**config.mk**
```make
export PLATFORM = ihp-sg13g2
export DESIGN_NAME = sequencer
export DESIGN_NICKNAME = d
export VERILOG_FILES = /design/src/rtl/sequencer.sv
export SDC_FILE = /design/constraint.sdc
export NUM_CORES = 1
export LEC_CHECK = 0
export BUFFER_PORTS_ARGS = -buffer_cell sg13g2_buf_2
export CORE_UTILIZATION = 42
export DETAILED_ROUTE_END_ITERATION = 6
export PLACE_DENSITY = 0.77
export REMOVE_ABC_BUFFERS = 1
export SYNTH_ARGS = -nofsm -noshare
export SYNTH_HDL_FRONTEND = slang
export SYNTH_SLANG_ARGS = --single-unit
```
**constraint.sdc**
```tcl
create_clock -name clk -period 0.9 [get_ports clk]
set_input_delay 0.18 -clock clk [delete_from_list [all_inputs] [get_ports clk]]
set_output_delay 0.18 -clock clk [all_outputs]
set_load 0.05 [all_outputs]
```
**src/rtl/sequencer.sv**
```systemverilog
// rtl/sequencer.sv - nic8 instruction sequencer: fetch/execute, run/step/halt control and bus loan to the program loader.
module sequencer #(
  parameter int COUNT_W = 16
) (
  input  logic               clk,
  input  logic               reset,
  input  logic [14:0]        decoded,
  input  logic               isHalt,
  input  logic               run,
  input  logic               step,
  input  logic               busReq,
  output logic               busGrant,
  output logic [14:0]        controlBits,
  output logic               pcInc,
  output logic [1:0]         phase,
  output logic               halted,
  output logic [COUNT_W-1:0] instrCount
);

  typedef enum logic [1:0] {
    IDLE  = 2'b00,
    FETCH = 2'b01,
    EXEC  = 2'b10,
    LOAN  = 2'b11
  } state_t;

  localparam logic [14:0] FETCH_CTRL = 15'h4080;

  state_t               state_q, state_d;
  logic                 step_pending_q, step_pending_d;
  logic                 halted_q, halted_d;
  logic                 grant_q, grant_d;
  logic [COUNT_W-1:0]   count_q, count_d;

  always_ff @(posedge clk or negedge reset) begin
    if (!reset) begin
      state_q        <= IDLE;
      step_pending_q <= 1'b0;
      halted_q       <= 1'b0;
      grant_q        <= 1'b0;
      count_q        <= '0;
    end else begin
      state_q        <= state_d;
      step_pending_q <= step_pending_d;
      halted_q       <= halted_d;
      grant_q        <= grant_d;
      count_q        <= count_d;
    end
  end

  // A step pulse is latched in every state; only the step-driven IDLE->FETCH consumes it.
  always_comb begin
    state_d        = state_q;
    step_pending_d = step_pending_q | step;
    halted_d       = halted_q;
    count_d        = count_q;
    case (state_q)
      IDLE: begin
        if (busReq) begin
          state_d = LOAN;
        end else if (step_pending_q || step) begin
          state_d        = FETCH;
          halted_d       = 1'b0;
          step_pending_d = 1'b0;
        end else if (run && !halted_q) begin
          state_d = FETCH;
        end
      end
      FETCH: state_d = EXEC;
      EXEC: begin
        count_d = count_q + COUNT_W'(1);
        if (isHalt) begin
          halted_d = 1'b1;
          state_d  = IDLE;
        end else if (busReq) begin
          state_d = LOAN;
        end else if (run && !step_pending_q) begin
          state_d = FETCH;
        end else begin
          state_d = IDLE;
        end
      end
      LOAN: begin
        if (!busReq) state_d = IDLE;
      end
      default: state_d = IDLE;
    endcase
    grant_d = (state_d == LOAN);
  end

  always_comb begin
    controlBits = '0;
    pcInc       = 1'b0;
    case (state_q)
      FETCH: begin
        controlBits = FETCH_CTRL;
        pcInc       = 1'b1;
      end
      EXEC: begin
        controlBits = decoded;
        pcInc       = decoded[3];
      end
      default: begin
        controlBits = '0;
        pcInc       = 1'b0;
      end
    endcase
  end

  assign phase      = state_q;
  assign busGrant   = grant_q;
  assign halted     = halted_q;
  assign instrCount = count_q;

endmodule

```
**ihp-sg13g2_excerpts/config.mk**
```make
# From ihp-sg13g2/config.mk (excerpt)
# A value set with ?= is a default, which the design's own settings replace.
export DONT_USE_CELLS += \
sg13g2_lgcp_1 \
sg13g2_sighold \
sg13g2_slgcp_1 \
sg13g2_dfrbp_2
export CORE_MARGIN ?= 17.5
export PLACE_DENSITY ?= 0.65
export MIN_ROUTING_LAYER    ?= Metal2
export MAX_ROUTING_LAYER    ?= Metal5
```
**ihp-sg13g2_excerpts/tech.lef**
```lef
# From ihp-sg13g2/lef/sg13g2_tech.lef (excerpt)
LAYER Metal2
  TYPE ROUTING ;
  DIRECTION VERTICAL ;
  PITCH 0.48 ;
  WIDTH 0.20 ;
END Metal2
LAYER Metal3
  TYPE ROUTING ;
  DIRECTION HORIZONTAL ;
  PITCH 0.42 ;
  WIDTH 0.20 ;
END Metal3
LAYER Metal4
  TYPE ROUTING ;
  DIRECTION VERTICAL ;
  PITCH 0.48 ;
  WIDTH 0.20 ;
END Metal4
LAYER Metal5
  TYPE ROUTING ;
  DIRECTION HORIZONTAL ;
  PITCH 0.42 ;
  WIDTH 0.20 ;
END Metal5
# From ihp-sg13g2/lef/sg13g2_stdcell.lef (excerpt)
SITE CoreSite
  CLASS CORE ;
  SIZE 0.48 BY 3.78 ;
END CoreSite
```
**ihp-sg13g2_excerpts/setRC.tcl**
```tcl
# From ihp-sg13g2/setRC.tcl (excerpt)
# kohm/um and pF/um, for estimates until the routed wires are extracted.
set_layer_rc -layer Metal2 -resistance 2.53519E-03 -capacitance 1.69121E-04
set_layer_rc -layer Metal3 -resistance 1.54329E-03 -capacitance 1.82832E-04
set_layer_rc -layer Metal4 -resistance 6.31424E-04 -capacitance 1.66454E-04
set_layer_rc -layer Metal5 -resistance 6.84051E-04 -capacitance 8.57431E-05
set_wire_rc -signal -resistance 2.07259E-03 -capacitance 1.73072E-04
set_wire_rc -clock -resistance 2.48603E-03 -capacitance 1.44812E-04
```
**ihp-sg13g2_excerpts/cells.lib**
```liberty
/* Parts of the Liberty data used for synthesis and timing (excerpt, values as in the source). It
   holds, for a selection of cell families, the type with the most total area after synthesis. Some
   cells of the worst setup path after synthesis are included. Some of that path's arcs have their
   delay table, with only the index points near the path's slews and loads. The other tables are
   samples, cut to their first index points. Other cells, attributes and tables are omitted. */
/* ihp-sg13g2/lib/sg13g2_stdcell_typ_1p20V_25C.lib */
library (sg13g2_stdcell_typ_1p20V_25C) {
  delay_model : table_lookup;
  capacitive_load_unit (1,pf);
  leakage_power_unit : "1pW";
  time_unit : "1ns";
  voltage_unit : "1V";
  nom_temperature : 25;
  nom_voltage : 1.2;
  operating_conditions (sg13g2_stdcell_typ_1p20V_25C) {
    process : 1;
    temperature : 25;
    voltage : 1.2;
  }
  lu_table_template (TIMING_DELAY_7x7ds1) {
    variable_1 : input_net_transition;
    variable_2 : total_output_net_capacitance;
  }
  power_lut_template (passive_POWER_7x1ds1) {
    variable_1 : input_transition_time;
  }
  cell (sg13g2_and2_1) {
    area : 9.072;
    cell_leakage_power : 137.61;
    pin (X) {
      direction : "output";
      function : "(A*B)";
      timing () {
        related_pin : "B";
        timing_sense : positive_unate;
        timing_type : combinational;
        cell_rise (TIMING_DELAY_7x7ds1) {
          index_1 ("0.174, 0.3294, 0.6408");
          index_2 ("0.039, 0.0648");
          values ( \
            "0.237393, 0.309169", \
            "0.270243, 0.341977", \
            "0.319144, 0.390797" \
          );
        }
      }
    }
    pin (A) {
      direction : "input";
      capacitance : 0.00254256;
      rise_capacitance : 0.00254437;
      fall_capacitance : 0.00254074;
    }
    pin (B) {
      direction : "input";
      capacitance : 0.00253612;
      rise_capacitance : 0.0025895;
      fall_capacitance : 0.00248274;
    }
  }
  cell (sg13g2_buf_8) {
    area : 23.5872;
    pin (X) {
      direction : "output";
      function : "A";
      timing () {
        related_pin : "A";
        timing_sense : positive_unate;
        timing_type : combinational;
        cell_rise (TIMING_DELAY_7x7ds1) {
          index_1 ("0.174, 0.3294");
          index_2 ("0.001, 0.1872");
          values ( \
            "0.118276, 0.194256", \
            "0.153844, 0.234287" \
          );
        }
      }
    }
    pin (A) {
      direction : "input";
      capacitance : 0.00856578;
      rise_capacitance : 0.00870885;
      fall_capacitance : 0.00842272;
    }
  }
  cell (sg13g2_dfrbpq_1) {
    area : 48.9888;
    cell_leakage_power : 510.516;
    pin (Q) {
      direction : "output";
      function : "IQ";
      timing () {
        related_pin : "CLK";
        timing_sense : non_unate;
        timing_type : rising_edge;
        cell_rise (TIMING_DELAY_7x7ds1) {
          index_1 ("0.0186, 0.0966");
          index_2 ("0.039, 0.0648");
          values ( \
            "0.264872, 0.336742", \
            "0.303134, 0.374646" \
          );
        }
      }
    }
    pin (CLK) {
      direction : "input";
      capacitance : 0.00276968;
      rise_capacitance : 0.00296935;
      fall_capacitance : 0.00253673;
      internal_power () {
        rise_power (passive_POWER_7x1ds1) {
          index_1 ("0.0186, 0.0966");
          values ( \
            "0.0110468, 0.0106605" \
          );
        }
      }
    }
    pin (D) {
      direction : "input";
      capacitance : 0.00141962;
      rise_capacitance : 0.00140953;
      fall_capacitance : 0.00142972;
    }
    pin (RESET_B) {
      direction : "input";
      capacitance : 0.00508666;
      rise_capacitance : 0.00509659;
      fall_capacitance : 0.00507838;
    }
    ff (IQ,IQN) {
      clear : "RESET_B'";
      clocked_on : "CLK";
      next_state : "D";
    }
  }
  cell (sg13g2_nand2_1) {
    area : 7.2576;
    cell_leakage_power : 81.2456;
    pin (Y) {
      direction : "output";
      function : "!(A*B)";
    }
    pin (A) {
      direction : "input";
      capacitance : 0.00288593;
      rise_capacitance : 0.00292764;
      fall_capacitance : 0.00284422;
    }
    pin (B) {
      direction : "input";
      capacitance : 0.00297812;
      rise_capacitance : 0.00309603;
      fall_capacitance : 0.0028602;
    }
  }
  cell (sg13g2_nor2b_1) {
    area : 9.072;
    pin (Y) {
      direction : "output";
      function : "!(A+!B_N)";
      timing () {
        related_pin : "B_N";
        timing_sense : positive_unate;
        timing_type : combinational;
        cell_rise (TIMING_DELAY_7x7ds1) {
          index_1 ("0.0186, 0.0966");
          index_2 ("0.001, 0.0234");
          values ( \
            "0.0718906, 0.203199", \
            "0.105429, 0.236985" \
          );
        }
      }
    }
    pin (A) {
      direction : "input";
      capacitance : 0.00292348;
      rise_capacitance : 0.00299738;
      fall_capacitance : 0.00284958;
    }
    pin (B_N) {
      direction : "input";
      capacitance : 0.00226593;
      rise_capacitance : 0.00229613;
      fall_capacitance : 0.00223574;
    }
  }
  cell (sg13g2_or2_1) {
    area : 9.072;
    pin (X) {
      direction : "output";
      function : "(A+B)";
      timing () {
        related_pin : "B";
        timing_sense : positive_unate;
        timing_type : combinational;
        cell_rise (TIMING_DELAY_7x7ds1) {
          index_1 ("0.174, 0.3294, 0.6408");
          index_2 ("0.0234, 0.039, 0.0648, 0.108");
          values ( \
            "0.174958, 0.218268, 0.289655, 0.40913", \
            "0.208057, 0.251153, 0.322367, 0.44155", \
            "0.256269, 0.299015, 0.369789, 0.488455" \
          );
        }
      }
    }
    pin (A) {
      direction : "input";
      capacitance : 0.00246875;
      rise_capacitance : 0.0024593;
      fall_capacitance : 0.00247819;
    }
    pin (B) {
      direction : "input";
      capacitance : 0.00229712;
      rise_capacitance : 0.00234896;
      fall_capacitance : 0.00224527;
    }
  }
  cell (sg13g2_xnor2_1) {
    area : 14.5152;
    cell_leakage_power : 194.767;
    pin (Y) {
      direction : "output";
      function : "!(A^B)";
    }
    pin (A) {
      direction : "input";
      capacitance : 0.00562179;
      rise_capacitance : 0.00565498;
      fall_capacitance : 0.0055886;
    }
    pin (B) {
      direction : "input";
      capacitance : 0.00508831;
      rise_capacitance : 0.00510961;
      fall_capacitance : 0.00506701;
    }
  }
}
```
# Use of the excerpt's cells after synthesis
# synth_cells_by_type
cell_type	n	total_area_um2
dfrbpq_1	21	1028.8
xnor2_1	10	145.2
and2_1	15	136.1
nand2_1	8	58.1
nor2b_1	5	45.4
buf_8	1	23.6
or2_1	2	18.1
other types (14)	37	384.7
total	99	1839.8

# Worst setup path after synthesis, arc by arc
# No wires, ideal clock.
# synth_path_start
kind	register to output
launch_clock_arrival_ns	0.0000
# synth_path_arcs
cell_type	pins	edge_in_out	input_slew_ns	fanout	output_load_pF	arc_delay_ns	out_arrival_ns
dfrbpq_1	CLK to Q	rise to rise	0.0000	2	0.0587	0.3107	0.3107
buf_8	A to X	rise to rise	0.2446	9	0.0271	0.1454	0.4561
nor2b_1	B_N to Y	rise to rise	0.0373	8	0.0220	0.2029	0.6590
and2_1	B to X	rise to rise	0.2181	2	0.0524	0.2838	0.9428
or2_1	B to X	rise to rise	0.2218	1	0.0500	0.2588	1.2016
# synth_path_end
arrival_time_ns	1.2016
t_required_ns	0.7200
setup_slack_ns	-0.4816

==> impl_metrics.py <==
metrics = {
    "yosys": {
        "synth_cells": 99,
        "synth_top_area_share": 0.559,
        "post_synth_num_cell_types": 21,
        "synth-seq-area-share": 0.559,
        "ys_ff_latch": 21,
        "post-synth-top-area-cell": "sg13g2_dfrbpq_1",
        "synthTopCellsByArea": "sg13g2_dfrbpq_1 (56%), sg13g2_xnor2_1 (7.9%), sg13g2_and2_1 (7.4%)",
        "synth_compound_area_frac": 0.0434,
        "combinational_family_with_the_most_area_after_synthesis": "simple AND/OR/NAND/NOR gates",
        "synth_xor_area_frac": 0.126,
        "most_numerous_cell_in_the_yosys_netlist": "sg13g2_dfrbpq_1",
        "mappedNetlistArea_mm2": 0.00184,
        "post_synth_mux_area_share": 0,
        "yosys_most_used_dff": "sg13g2_dfrbpq_1",
        "post_synth_most_frequent_cells": "sg13g2_dfrbpq_1 (21), sg13g2_and2_1 (15), sg13g2_xnor2_1 (10)",
        "syn_area_per_cell_um2": 18.6,
        "synth-simple-area-share": 0.251,
        "yosys_warnings": 1,
    },
    "cts": {
        "worst_skew_pair.late_latency_ps": 200,
        "post_cts_hold_buffer_count": 0,
        "cts-root-to-sink-buffers": 2,
        "cts.clk_slew.worst_paths_ps": 70,
        "clk_root_buffer_cell": "sg13g2_buf_2",
        "clkSinkCount": 21,
        "cts_tree": "done",
        "htree_levels": 2,
        "numCtsBuffers": 5,
    },
    "setup_path": {
        "endpoint_kind": "primary output",
        "origin_of_the_critical_flop_to_flop_path": "phase[0]$_DFF_PN0_",
        "critical-path-top-delay-family": "simple AND/OR/NAND/NOR gates",
        "worst-path-stages": 5,
        "setup.worst_path.start_class": "register",
        "worst_ep_required_time_ps": 720,
        "startpoint": "phase[0]$_DFF_PN0_",
        "path_common_cell": "sg13g2_buf_8",
        "delay_of_the_slowest_critical_path_stage_ps": 220,
        "slowest_stage": "sg13g2_dfrbpq_2",
        "worst_r2r_path_depth": 7,
        "cp.buffers_inverters": 3,
        "cp_max_fo": 5,
        "critical_path_class": "register to primary output",
        "timing.critical_path.cells": "buf_8, buf_2, nor2b_2, or2_1, buf_8",
        "critical_path_arrival_ps": 970,
    },
    "sta": {
        "unrepaired_setup_endpoints_after_global_routing": "yes",
        "drv_slew": 0,
        "finalWorstSetupSlack_ps": -253,
        "fanout_violations": 0,
        "worst_case_clock_skew_ps": 8.97,
        "setup_violations": 29,
        "slew_headroom": 0.927,
        "final_hold_fails": 0,
        "worst_pin_slew_ps": 182,
        "finalWorstPathRequiredPeriod_ps": 1150,
        "final.period_utilization": 1.28,
        "max_freq_mhz": 867,
    },
    "grt": {
        "grt_util_all_layers": 0.0679,
        "largest_net_degree_at_the_start_of_global_routing": 9,
        "grt_pass1_vias": 1031,
        "grt_pass1_wl_um": 7440,
        "globalRoute.totalOverflow": 0,
        "grt_antenna_before_repair": 0,
    },
    "drt": {
        "detailroute.wirelength.metal3_um": 2330,
        "num_vias": 1022,
        "drt_first_iter_violations": 43,
        "post-route-drc-count": 0,
        "routedWlPerCell_um": 26.0,
        "finalWirelength_um": 5150,
        "antenna_violating_nets_left": 0,
        "routed_via_density": 5.16,
        "routed-wl-metal4_um": 210,
        "detailedRoute.firstPassIterationCount": 4,
        "wl_metal2_um": 2610,
    },
    "power_and_ir_drop": {
        "sw_frac_of_total": 0.358,
        "switching_power_uw": 1700,
        "seqPwrFrac": 0.347,
        "power.static_leakage_uw": 0.101,
        "max-vdd-ir-drop_mv": 16.4,
        "pwrdens_mw_per_mm2": 1510,
        "internal_power_uw": 3050,
        "part_of_the_power_in_the_clock_network": 0.068,
        "gate_power_share": 0.585,
    },
    "worst_hold_path": {
        "hold_class": "primary input to register",
        "hold_path_depth": 3,
        "worstHoldStart": "run",
    },
    "finish": {
        "fin_nets": 218,
        "final_core_util": 0.744,
        "area_growth_pct": 70.8,
        "layoutNonFillerInstCount": 198,
        "drive_gt1_frac": 0.480,
        "summed_area_of_non_filler_cells_in_the_final_layout_mm2": 0.00314,
        "inserted_diodes": 0,
    },
    "placed_design": {
        "hpwl_um": 3520,
        "place_congestion": 0.627,
        "placed_area_mm2": 0.00250,
        "placed_instance_count": 176,
        "port_buffers": 56,
    },
    "die": {
        "chipHeight_um": 101,
        "die-width_um": 101,
        "floorplan_core_area_mm2": 0.00423,
        "n_tap_cell": 0,
        "ios": 57,
        "design.die.area_mm2": 0.0102,
        "initial_core_util": 0.435,
        "fp-row-count": 17,
    },
    "run_status": {
        "failed_checks": "negative setup slack",
        "outcome": "complete, but fails checks",
    },
    "run": {
        "max_cap_viols": 0,
    },
}
layout by cell type (no fill, tap or decap), types with 4 or more instances in the layout:
master           instances
sg13g2_and2_2            5
sg13g2_buf_8            20
sg13g2_nor2_1            6
sg13g2_nor2b_2           4
sg13g2_nand3_1           5
sg13g2_and2_1           10
sg13g2_inv_1             4
sg13g2_dfrbpq_1         19
sg13g2_o21ai_1           4
sg13g2_xnor2_1          10
sg13g2_xor2_1            6
sg13g2_nand2_1           5
sg13g2_buf_2            52
sg13g2_buf_1            20
power by group through the flow:
stage / logic [µW] / registers (µW) / clock network [µW]
finish: 2780 / 1650 / 323
global route: 2910 / 1670 / 359
CTS: 2330 / 1630 / 333
detailed placement: 1820 / 1650 / 0
global placement: 1780 / 1650 / 0
floorplan: 782 / 2040 / 0
routing by layer:
metal / share of wire / global-route usage / vias up
Metal4: 0.041 / 0 / 0
Metal2: 0.51 / 0.174 / 453
Metal5: 0 / 0 / -
Metal3: 0.45 / 0.106 / 34
Metal1: - / - / 535
area by class of cell:
cell class | count | area (µm²)
clock buffers | 5 | 45.4
clock inverters | 3 | 16.3
fillers | 188 | 1080
inverters | 1 | 5.44
multi-input cells | 75 | 820
flip-flops and latches | 21 | 1030
repair buffers | 93 | 1220
tightest hold or removal path: cells and delay by family:
family / cells / cell delay, ps
AOI/OAI and AO/OA: 1 / 60
and+or+nand+nor: 1 / 30
buffers and inverters: 1 / 60
flip-flops by register name, summed over array words and instances, names as in the netlist:
register,flops
busGrant,1
step_pending_q,1
phase,2
halted,1
instrCount,16
what timing repair did:
| item | 4_1_cts | 5_1_grt |
|---|---|---|
| setup buffers | 13 | 7 |
| setup endpoints to repair | 31 | 38 |
| pin swaps | 21 | 8 |
| gates resized for setup | 48 | 27 |
stage by stage:
stage	worst slack (ps)	hold slack [ps]	total power (µW)	setup TNS, ps
global route	-316	152	4940	-6910
global placement	-121	273	3420	-1720
floorplan	-635	277	2820	-9720
detailed placement	-183	286	3470	-2920
CTS	-246	151	4290	-4490
finish	-253	160	4750	-4830
logic make-up after synthesis:
family | Yosys count
simple gates | 51
flops | 21
xor+xnor | 16
compound gates | 8
buf+inv | 3
final timing paths:
kind | end | slack, ps
max | pcInc | -250
min | phase[0]$_DFF_PN0_ | 160
max reg2reg | instrCount[13]$_DFFE_PN0P_ | -210
min reg2reg | instrCount[11]$_DFFE_PN0P_ | 300
max in group asynchronous | halted$_DFFE_PN0P_ | 470
min in group asynchronous | instrCount[2]$_DFFE_PN0P_ | 230
(Power assumes the default switching activity.)
